===== config.mk =====
export PLATFORM = ihp-sg13g2
export DESIGN_NAME = hazard_ctrl
export DESIGN_NICKNAME = d
export VERILOG_FILES = /design/src/rtl/hazard_ctrl.sv
export SDC_FILE = /design/constraint.sdc
export NUM_CORES = 1
export LEC_CHECK = 0
export BUFFER_PORTS_ARGS = -buffer_cell sg13g2_buf_2
export CORE_ASPECT_RATIO = 1.25
export CORE_MARGIN = 17
export CORE_UTILIZATION = 25
export CTS_BUF_LIST = sg13g2_buf_4
export CTS_CLUSTER_DIAMETER = 40
export DETAILED_ROUTE_END_ITERATION = 10
export REMOVE_ABC_BUFFERS = 1
export SYNTH_ARGS = -nofsm -noshare
export SYNTH_HDL_FRONTEND = slang
export SYNTH_SLANG_ARGS = --single-unit

===== constraint.sdc =====
create_clock -name clk -period 3.14 [get_ports clk]
set_clock_uncertainty 0.2 [all_clocks]
set_input_delay 0.314 -clock clk [delete_from_list [all_inputs] [get_ports clk]]
set_output_delay 0.314 -clock clk [all_outputs]
set_load 0.05 [all_outputs]

===== src/rtl/hazard_ctrl.sv =====
// Stall and forwarding control for the five-stage MIPS pipeline.
// Tracks destination register and remaining result latency for E, M and W.
module hazard_ctrl (
  input  logic       clk,
  input  logic       reset,
  input  logic       addu,
  input  logic       subu,
  input  logic       slt,
  input  logic       ori,
  input  logic       addi,
  input  logic       addiu,
  input  logic       lui,
  input  logic       lw,
  input  logic       sw,
  input  logic       beq,
  input  logic       j,
  input  logic       jal,
  input  logic       jr,
  input  logic [4:0] A1_ID,
  input  logic [4:0] A2_ID,
  input  logic [4:0] A3_ID,
  output logic       stall,
  output logic [1:0] fwd_rs_ID,
  output logic [1:0] fwd_rt_ID,
  output logic [1:0] fwd_rs_E,
  output logic [1:0] fwd_rt_E,
  output logic       fwd_rt_M
);

  logic [4:0] e_a1_q, e_a2_q, e_a3_q, m_a2_q, m_a3_q, w_a3_q;
  logic [4:0] e_a1_d, e_a2_d, e_a3_d, m_a2_d, m_a3_d, w_a3_d;
  logic [1:0] e_tnew_q, m_tnew_q, e_tnew_d, m_tnew_d;

  logic       alu_op, writes;
  logic       rs_used, rt_used;
  logic [1:0] rs_tuse, rt_tuse, id_tnew;
  logic [4:0] id_a3;

  assign alu_op = addu | subu | slt | ori | addi | addiu | lui;
  assign writes = alu_op | lw | jal;

  always_comb begin
    rs_used = 1'b0;
    rs_tuse = 2'd0;
    rt_used = 1'b0;
    rt_tuse = 2'd0;
    if (beq) begin
      rs_used = 1'b1;
      rt_used = 1'b1;
    end else if (jr) begin
      rs_used = 1'b1;
    end else if (addu | subu | slt) begin
      rs_used = 1'b1; rs_tuse = 2'd1;
      rt_used = 1'b1; rt_tuse = 2'd1;
    end else if (ori | addi | addiu | lw) begin
      rs_used = 1'b1; rs_tuse = 2'd1;
    end else if (sw) begin
      rs_used = 1'b1; rs_tuse = 2'd1;
      rt_used = 1'b1; rt_tuse = 2'd2;
    end else if (lui | j | jal) begin
      rs_used = 1'b0;
      rt_used = 1'b0;
    end
  end

  always_comb begin
    id_tnew = 2'd0;
    if (alu_op)  id_tnew = 2'd1;
    else if (lw) id_tnew = 2'd2;
  end

  // Non-writing classes never carry a destination into the pipeline.
  assign id_a3 = writes ? A3_ID : 5'd0;

  function automatic logic hit(input logic [4:0] rd, input logic used, input logic [1:0] tuse,
                               input logic [4:0] a3, input logic [1:0] tnew);
    return used && (rd != 5'd0) && (a3 == rd) && (tnew > tuse);
  endfunction

  assign stall = hit(A1_ID, rs_used, rs_tuse, e_a3_q, e_tnew_q) |
                 hit(A1_ID, rs_used, rs_tuse, m_a3_q, m_tnew_q) |
                 hit(A2_ID, rt_used, rt_tuse, e_a3_q, e_tnew_q) |
                 hit(A2_ID, rt_used, rt_tuse, m_a3_q, m_tnew_q);

  function automatic logic [1:0] sel_id(input logic [4:0] rd);
    if (rd == 5'd0)                             return 2'd0;
    else if (e_a3_q == rd && e_tnew_q == 2'd0) return 2'd3;
    else if (m_a3_q == rd && m_tnew_q == 2'd0) return 2'd2;
    else if (w_a3_q == rd)                      return 2'd1;
    else                                        return 2'd0;
  endfunction

  function automatic logic [1:0] sel_e(input logic [4:0] rd);
    if (rd == 5'd0)                             return 2'd0;
    else if (m_a3_q == rd && m_tnew_q == 2'd0) return 2'd2;
    else if (w_a3_q == rd)                      return 2'd1;
    else                                        return 2'd0;
  endfunction

  assign fwd_rs_ID = sel_id(A1_ID);
  assign fwd_rt_ID = sel_id(A2_ID);
  assign fwd_rs_E  = sel_e(e_a1_q);
  assign fwd_rt_E  = sel_e(e_a2_q);
  assign fwd_rt_M  = (m_a2_q != 5'd0) && (w_a3_q == m_a2_q);

  always_comb begin
    w_a3_d   = m_a3_q;
    m_a2_d   = e_a2_q;
    m_a3_d   = e_a3_q;
    m_tnew_d = (e_tnew_q == 2'd0) ? 2'd0 : e_tnew_q - 2'd1;
    e_a1_d   = A1_ID;
    e_a2_d   = A2_ID;
    e_a3_d   = id_a3;
    e_tnew_d = id_tnew;
    if (stall) begin
      e_a1_d   = 5'd0;
      e_a2_d   = 5'd0;
      e_a3_d   = 5'd0;
      e_tnew_d = 2'd0;
    end
  end

  always_ff @(posedge clk) begin
    if (reset) begin
      e_a1_q   <= 5'd0;
      e_a2_q   <= 5'd0;
      e_a3_q   <= 5'd0;
      e_tnew_q <= 2'd0;
      m_a2_q   <= 5'd0;
      m_a3_q   <= 5'd0;
      m_tnew_q <= 2'd0;
      w_a3_q   <= 5'd0;
    end else begin
      e_a1_q   <= e_a1_d;
      e_a2_q   <= e_a2_d;
      e_a3_q   <= e_a3_d;
      e_tnew_q <= e_tnew_d;
      m_a2_q   <= m_a2_d;
      m_a3_q   <= m_a3_d;
      m_tnew_q <= m_tnew_d;
      w_a3_q   <= w_a3_d;
    end
  end

endmodule

==> run_results.csv, run 1 <==
group,metric,value,unit
critical_path,critPathLaunchType,"input port",
place,hpwlAfterDp,5.971,mm
critical_path,critPathSlowestCell,"nand4_1",
sta,finalCritPeriodShare,0.6384,
sta,max-slew-margin-rel,0.8615,
routing,drc,0,
sta,fin_tns_setup,0,ps
worst_hold_path,hold_class,"input port to register",
cells_and_area,fin_cells,312,
floorplanning,initial_core_util,0.2560,
power_and_ir_drop,power,952.2,uW
global_route,grt.total_usage,0.04465,
critical_path,cpMostUsedCell,"nand4_1",
cts,ctsResizeCount,0,
logic_synthesis,synth-simple-area-share,0.2759,
sta,fanout_violations,0,
cts,cts_tree,"done",
routing,vias,1717,
cts,path_clk_slew,40,ps
critical_path,critical_path_buf_inv_count,2,
flow_run,drv_cap,0,
critical_path,crit_arrival,1490,ps
critical_path,crit_path_end_kind,"output port",
power_and_ir_drop,swShare,0.1931,
routing,post_drt_wl_per_cell,23.86,um
routing,wl_metal2,4.195,mm
cells_and_area,syn2layout_area_growth,17.88,%
cells_and_area,layout_common_cells,"38 x buf_2, 34 x dfrbpq_1, 34 x tiehi",
floorplanning,dieArea,25030,um^2
global_route,grt_max_degree,9,
sta,fin_crit,2005,ps
logic_synthesis,synth.area.top_cells,"dfrbpq_1 43%, xnor2_1 11%, xor2_1 9.1%",
global_route,grt_pass1_wl,11.93,mm
global_route,grt_pass1_vias,1757,
sta,hold_viol_final,0,
logic_synthesis,muxShareOfSynthArea,0,
global_route,antenna_found_initial,0,
cts,htreeDepth,3,
power_and_ir_drop,vdd_drop_max,2452,uV
run_status,status,"finished clean",
cts,clk_latency,230,ps
logic_synthesis,synth_compound_area_frac,0.04575,
power_and_ir_drop,pwr-share-clk,0.226,
logic_synthesis,ys_warn_count,1,
cts,clockBufferDepth,2,
power_and_ir_drop,p_leak,667.3,nW
logic_synthesis,post_synth_instance_area,3847,um^2
critical_path,required,2630,ps
floorplanning,core,15020,um^2
logic_synthesis,synth-xor-area-share,0.1962,
floorplanning,nWellTaps,0,
routing,via_per_inst,5.503,
logic_synthesis,avgSynthCellArea,16.87,um^2
cts,cts_sinks,34,
cells_and_area,drive_above_1_share,0.1955,
floorplanning,ios,40,
cells_and_area,layout_commonest_cell,"buf_2",
routing,maxUsedRoutingLayer,"Metal4",
place,place_inst,297,
power_and_ir_drop,p_per_area,210.0,nW/um^2
cts,root_buffer,"buf_4",
logic_synthesis,synth_comb_area_leader,"simple AND/OR/NAND/NOR gates",
critical_path,cp_top_family,"simple AND/OR/NAND/NOR gates",
cts,numCtsBuffers,9,
critical_path,path_max_fanout,6,
cts,cts_hold_buf,0,
routing,initialDrtViolationCount,150,
power_and_ir_drop,sequentialPowerShare,0.652,
sta,max_freq,498.9,MHz
place,routabilityCongestion,0.5328,
routing,dr_wl_metal4,141,um
cts,postCtsSetupRepairBufs,0,
logic_synthesis,syn_inst,228,
routing,antenna_left,0,
cells_and_area,diodes,0,
critical_path,slowest_delay,310,ps
floorplanning,dieWidth,144.9,um
power_and_ir_drop,p_comb_frac,0.122,
sta,max_slew.worst_pin.slew,347.2,ps
sta,grt_setup_unrepaired,"false",
logic_synthesis,ys_types,30,
logic_synthesis,yosys.area.top_type,"dfrbpq_1",
routing,wl_metal3,3.107,mm
power_and_ir_drop,internal_power,767.6,uW
floorplanning,rows,36,
cells_and_area,nets,338,
sta,setup_violations,0,
floorplanning,die_h,172.7,um
power_and_ir_drop,switching_power,183.9,uW
cells_and_area,final_core_util,0.3018,
logic_synthesis,synth.ff_latch_count,34,
logic_synthesis,synth_top_area_frac,0.4330,
routing,wirelength,7.444,mm
critical_path,critPathKind,"input port to output port",
routing,drtPass1Iterations,4,
logic_synthesis,ys_seq_area_frac,0.4330,
place,io_buffers,38,
critical_path,path_cells,"buf_2 > nor3_2 > nand4_1 > a21o_1 > nand4_1 > nand4_1 > buf_2",
sta,slew_viol_final,0,
global_route,grt_overflow,0,
sta,whs,42.64,ps
per-layer routing:
metal / track usage / vias to the layer above
Metal3: 0.06440 / 41
Metal1: - / 939
Metal2: 0.1229 / 737
Metal5: 0 / -
Metal4: 0 / 0
layout make-up:
type                       count  area, um^2
clock buffer                   9       130.6
clock inverter                 6       32.66
fill                        1034       10490
inverter                      13       70.76
multi-input combinational    171        1992
sequential                    34        1666
tie                           34       246.8
timing repair buffer          45       395.5
worst paths after layout:
| kind | start | end | slack (ps) | cells past startpoint |
|---|---|---|---|---|
| setup / recovery | addu | stall | 1140 | 7 |
| hold / removal | A3_ID[1] | e_a3_q[1] | 40 | 3 |
| setup reg to reg | e_a3_q[1] | e_tnew_q[0] | 1420 | 7 |
| hold reg to reg | e_a3_q[0] | m_a3_q[0] | 110 | 1 |
Yosys cell counts, drive strengths merged:
library cell and number:
nor3 27, xnor2 28, a21o 3, or2 1, o21ai 1, nand2 3
or4 2, nand3b 7, nand2b 3, nand4 11, a21oi 11, nor2 12
and4 1, or3 3, nor2b 15, and2 4, tiehi 1, dfrbpq 34
nand3 7, inv 13, buf 9, xor2 24, nor4 6, a221oi 2
power by group through the flow:
stage	clock network, mW	registers [mW]	logic (mW)
3_3_place_gp	0	0.626	0.113
2_1_floorplan	0	0.622	0.0767
4_1_cts	0.220	0.621	0.116
3_5_place_dp	0	0.627	0.116
5_1_grt	0.243	0.622	0.129
6_report	0.216	0.620	0.116
registers in the layout (all words and copies together) (netlist names):
| name | cells |
|---|---|
| e_a3_q | 5 |
| w_a3_q | 5 |
| m_tnew_q | 2 |
| m_a3_q | 5 |
| e_tnew_q | 2 |
| m_a2_q | 5 |
| e_a1_q | 5 |
| e_a2_q | 5 |
cell families after synthesis:
kind of cell    Yosys count
compound gates           17
xor+xnor                 52
buf+inv                  22
flops                    34
other cells               1
simple gates            102
metrics by stage:
stage | setup slack [ps] | cell area [um^2]
after floorplan | 728.3 | 3975
after global placement | 1177 | 4371
after detailed placement | 1137 | 4371
after CTS | 1137 | 4534
after global routing | 1014 | 4534
final | 1135 | 4534
worst register-to-register path, stage by stage, from the launching register on:
cell and delay (ps):
dfrbpq_1 220, xor2_1 150, nor3_2 70, a221oi_1 140, or4_1 120, nand4_1 290, buf_1 250, nor3_1 140
No activity file was read; power rests on OpenSTA's default activity.
==> run 2, diff against run 1 <==
clock period = 1.6 ns   (was 3.14 ns; I/O delays follow)
==> run_results.csv, run 2 (synthesis results as in run 1) <==
group,metric,value,unit
cells_and_area,syn2layout_area_growth,39.06,%
floorplanning,die_h,172.7,um
cells_and_area,drive_above_1_share,0.2869,
critical_path,critPathLaunchType,"register",
sta,fin_tns_setup,-29.72,ps
cts,root_buffer,"buf_4",
cts,clockBufferDepth,2,
sta,slew_viol_final,0,
critical_path,slowest_delay,210,ps
cells_and_area,final_area,5349,um^2
sta,max_freq,613.6,MHz
routing,wirelength,8.116,mm
worst_hold_path,hold_class,"input port to register",
sta,whs,79.84,ps
critical_path,critPathSlowestCell,"or4_1",
floorplanning,nWellTaps,0,
routing,drtPass1Iterations,4,
sta,fin_crit,1630,ps
sta,fin_ws,-29.72,ps
critical_path,required,1240,ps
cells_and_area,layout_common_cells,"34 x tiehi, 34 x buf_2, 28 x xnor2_1",
global_route,grt_max_degree,9,
routing,dr_wl_metal4,213,um
flow_run,drv_cap,0,
sta,hold_viol_final,0,
power_and_ir_drop,switching_power,388.5,uW
place,io_buffers,38,
place,hpwlAfterDp,5.933,mm
routing,wl_metal2,4.574,mm
floorplanning,dieArea,25030,um^2
sta,finalCritPeriodShare,1.019,
sta,fanout_violations,0,
routing,drc,0,
cts,cts_tree,"done",
floorplanning,initial_core_util,0.2560,
cts,path_clk_slew,40,ps
cells_and_area,diodes,0,
power_and_ir_drop,p_leak,635.5,nW
global_route,grt_pass1_wl,12.54,mm
cts,cts_sinks,34,
routing,antenna_left,0,
run_status,status,"complete, but fails checks",
sta,setup_violations,1,
routing,post_drt_wl_per_cell,23.06,um
routing,initialDrtViolationCount,141,
sta,max_slew.worst_pin.slew,281.2,ps
critical_path,crit_path_end_kind,"output port",
power_and_ir_drop,vdd_drop_max,2180,uV
floorplanning,dieWidth,144.9,um
power_and_ir_drop,pwr-share-clk,0.219,
power_and_ir_drop,p_per_area,367.2,nW/um^2
floorplanning,rows,36,
global_route,grt_pass1_vias,1952,
sta,max-slew-margin-rel,0.8879,
critical_path,critPathKind,"register to output port",
critical_path,path_max_fanout,2,
place,placed_cell_area,4462,um^2
run_status,violations,"negative setup slack",
cells_and_area,nets,378,
place,dpl_worst_slack,20.92,ps
critical_path,path_cells,"xor2_1 > nor3_2 > nand3_1 > or4_1 > nand4_1 > buf_2 > buf_8",
sta,grt_setup_unrepaired,"true",
place,place_inst,309,
global_route,grt_overflow,0,
cells_and_area,fin_cells,352,
power_and_ir_drop,p_comb_frac,0.160,
power_and_ir_drop,swShare,0.1978,
routing,wl_metal3,3.327,mm
cts,clk_latency,230,ps
routing,vias,1872,
routing,maxUsedRoutingLayer,"Metal4",
cts,htreeDepth,3,
power_and_ir_drop,sequentialPowerShare,0.621,
global_route,antenna_found_initial,0,
floorplanning,core,15020,um^2
cts,numCtsBuffers,9,
cells_and_area,final_core_util,0.3560,
place,routabilityCongestion,0.5308,
routing,via_per_inst,5.318,
power_and_ir_drop,power,1.964,mW
floorplanning,ios,40,
global_route,grt.total_usage,0.04680,
power_and_ir_drop,internal_power,1.575,mW
critical_path,crit_arrival,1270,ps
## run 2: cell types whose count changed in the layout (fill, tap and decap cells not counted), moves of 4 or more
| cell | delta |
|---|---|
| dfrbpq_2 | +13 |
| buf_2 | -4 |
| a21oi_1 | -8 |
| buf_8 | +14 |
| a21oi_2 | +8 |
| dlygate4sd3_1 | +19 |
| buf_1 | +10 |
| dfrbpq_1 | -13 |
## run 2: path summary, 6_finish.rpt
check | startpoint | endpoint | slack [ps] | cells after the start
min reg2reg | e_a3_q[0] | m_a3_q[0] | 100 | 1
max | m_a3_q[2] | stall | -30 | 7
max reg2reg | m_a3_q[2] | e_a2_q[2] | 40 | 8
min | slt | e_tnew_q[0] | 80 | 5
## run 2: layer usage
layer | vias to the layer above | GRT usage
Metal1 | 1020 | -
Metal2 | 807 | 0.1281
Metal3 | 45 | 0.06801
Metal4 | 0 | 0
Metal5 | - | 0
## run 2: power groups by stage
stage          Clock, mW  Sequential, mW  Combinational [mW]
2_1_floorplan          0            1.22               0.151
3_3_place_gp           0            1.23               0.231
3_5_place_dp           0            1.23               0.236
4_1_cts            0.449            1.22               0.275
5_1_grt            0.486            1.22               0.343
6_report           0.429            1.22               0.315
## run 2: final cells by class
| type | count | area, um^2 |
|---|---|---|
| Clock inverter | 6 | 32.66 |
| Timing Repair Buffer | 85 | 1087 |
| Sequential cell | 34 | 1689 |
| Tie cell | 34 | 246.8 |
| Multi-Input combinational cell | 171 | 2092 |
| Inverter | 13 | 70.76 |
| Fill cell | 980 | 9674 |
| Clock buffer | 9 | 130.6 |
## run 2: timing repair
item / CTS / global route
resized for setup: 22 / 38
hold buffers: 19 / 0
hold endpoints to repair: 18 / 0
pin swaps: 7 / 16
setup buffers: 4 / 7
endpoints found under the setup margin: 9 / 24
## run 2: critical path: cells and delay by family, from the launching register on
family	cells	cell delay (ps)
and+or+nand+nor	4	510
DFF	1	200
buffers and inverters	2	190
xor gates and xnor gates	1	120
==> run 3, diff against run 2 <==
--- a/config.mk
+++ b/config.mk
@@ -9,8 +9,9 @@
 export CORE_ASPECT_RATIO = 1.25
 export CORE_MARGIN = 17
-export CORE_UTILIZATION = 25
+export CORE_UTILIZATION = 52
 export CTS_BUF_LIST = sg13g2_buf_4
 export CTS_CLUSTER_DIAMETER = 40
 export DETAILED_ROUTE_END_ITERATION = 10
+export PLACE_DENSITY = 0.79
 export REMOVE_ABC_BUFFERS = 1
 export SYNTH_ARGS = -nofsm -noshare
==> constraint.sdc (replaced) <==
create_clock -name clk -period 1.6 [get_ports clk]
set_clock_uncertainty 0.2 [all_clocks]
set_input_delay 0.16 -clock clk [delete_from_list [all_inputs] [get_ports clk]]
set_output_delay 0.16 -clock clk [all_outputs]
set_load 0.02 [all_outputs]
==> run_results.csv, run 3 (synthesis results as in run 1) <==
group,metric,value,unit
floorplanning,die_h,130.2,um
routing,drc,0,
cts,cts_tree,"done",
global_route,grt.total_usage,0.07778,
critical_path,slowest_delay,220,ps
critical_path,critPathKind,"register to output port",
critical_path,path_cells,"xnor2_1 > and4_1 > a221oi_1 > or4_1 > nand4_1 > buf_4 > buf_8",
cells_and_area,diodes,0,
floorplanning,rows,24,
sta,max_freq,615.9,MHz
cells_and_area,syn2layout_area_growth,32.17,%
floorplanning,nWellTaps,0,
floorplanning,dieWidth,110.9,um
global_route,grt_pass1_vias,1900,
place,routabilityCongestion,0.5758,
sta,setup_violations,1,
cells_and_area,drive_above_1_share,0.2566,
place,io_buffers,38,
cells_and_area,layout_commonest_cell,"buf_2",
critical_path,critPathLaunchType,"register",
place,place_inst,305,
sta,max_slew.worst_pin.slew,219.3,ps
global_route,grt_pass1_wl,12.35,mm
cells_and_area,layout_common_cells,"39 x buf_2, 34 x tiehi, 28 x xnor2_1",
sta,fin_ws,-23.64,ps
cts,root_buffer,"buf_4",
cts,clockBufferDepth,2,
cells_and_area,final_core_util,0.7343,
routing,vias,1872,
power_and_ir_drop,p_leak,148.2,nW
critical_path,crit_path_end_kind,"output port",
routing,dr_wl_metal4,239,um
global_route,grt_overflow,0,
cts,htreeDepth,3,
cells_and_area,fin_cells,343,
cts,path_clk_slew,50,ps
floorplanning,core,6924,um^2
floorplanning,initial_core_util,0.5556,
routing,drtPass1Iterations,4,
floorplanning,ios,40,
sta,grt_setup_unrepaired,"true",
routing,post_drt_wl_per_cell,22.43,um
routing,maxUsedRoutingLayer,"Metal4",
cts,cts_sinks,34,
place,placed_cell_area,4447,um^2
sta,finalCritPeriodShare,1.015,
sta,hold_viol_final,0,
critical_path,crit_arrival,1260,ps
run_status,status,"complete, but fails checks",
global_route,antenna_found_initial,0,
critical_path,path_max_fanout,3,
power_and_ir_drop,p_per_area,375.4,nW/um^2
place,hpwlAfterDp,5.630,mm
flow_run,drv_cap,0,
routing,wl_metal3,3.012,mm
routing,via_per_inst,5.458,
run_status,violations,"negative setup slack",
global_route,grt_max_degree,9,
routing,antenna_left,0,
routing,wl_metal2,4.443,mm
sta,slew_viol_final,0,
sta,max-slew-margin-rel,0.9126,
cts,clk_latency,230,ps
critical_path,critPathSlowestCell,"or4_1",
floorplanning,dieArea,14440,um^2
cells_and_area,final.fill_count,320,
cells_and_area,final_area,5084,um^2
power_and_ir_drop,vdd_drop_max,3631,uV
sta,fanout_violations,0,
critical_path,required,1240,ps
routing,wirelength,7.695,mm
sta,fin_crit,1624,ps
cells_and_area,nets,369,
cts,numCtsBuffers,9,
routing,initialDrtViolationCount,94,
worst_hold_path,hold_class,"input port to register",
## run 3: cell types whose count changed in the layout (fill, tap and decap cells not counted), sizes merged
cell	previous run	this run
buf	75	66
## run 3: final cells by class
cell class	count	area [um^2]	share of cell area
clock buffers	9	130.6	0.02570
clock inverters	6	32.66	0.006424
inverters	13	70.76	0.01392
multi-input cells	171	2038	0.4008
flip-flops and latches	34	1691	0.3326
tie cells	34	246.8	0.04854
repair buffers	76	874.5	0.1720
## run 3: layer usage
layer   global-route usage  vias to the layer above
Metal5                   0                        -
Metal1                   -                     1004
Metal4                   0                        0
Metal2              0.2125                      818
Metal3              0.1104                       50
## run 3: worst paths after layout
check / start / to / slack, ps / depth (start not counted)
max: e_a3_q[0] / stall / -20 / 7
min: addiu / e_tnew_q[0] / 90 / 5
max reg2reg: e_a3_q[0] / e_a1_q[3] / 0 / 9
min reg2reg: e_a3_q[2] / m_a3_q[2] / 100 / 1
## run 3: repair_timing
item,CTS,global route
pin swaps,4,11
hold buffers,19,0
gates resized for setup,12,17
setup buffers,4,1
hold endpoints to repair,19,0
endpoints found under the setup margin,3,17
## run 3: report_power, final
part / internal [mW] / switching, mW
Combinational: 0.140 / 0.122
Clock: 0.217 / 0.209
Sequential: 1.19 / 0.0296
Total: 1.55 / 0.360
## run 3: critical path: cells and delay by family, from the launching register on
family,cells,cell delay (ps)
and+or+nand+nor,3,440
AOI/OAI and AO/OA,1,70
xor gates and xnor gates,1,120
DFF,1,210
buffers and inverters,2,190
## run 3: per-stage QoR
step	setup TNS (ps)	hold WS, ps	total power [mW]	setup slack, ps
6_report	-23.64	86.66	1.909	-23.64
4_1_cts	0	79.73	1.900	0.001443
2_1_floorplan	-6170	12.78	1.353	-392.1
3_5_place_dp	0	100.4	1.443	8.404
3_3_place_gp	0	98.68	1.435	13.36
5_1_grt	-762.3	86.27	1.984	-115.3
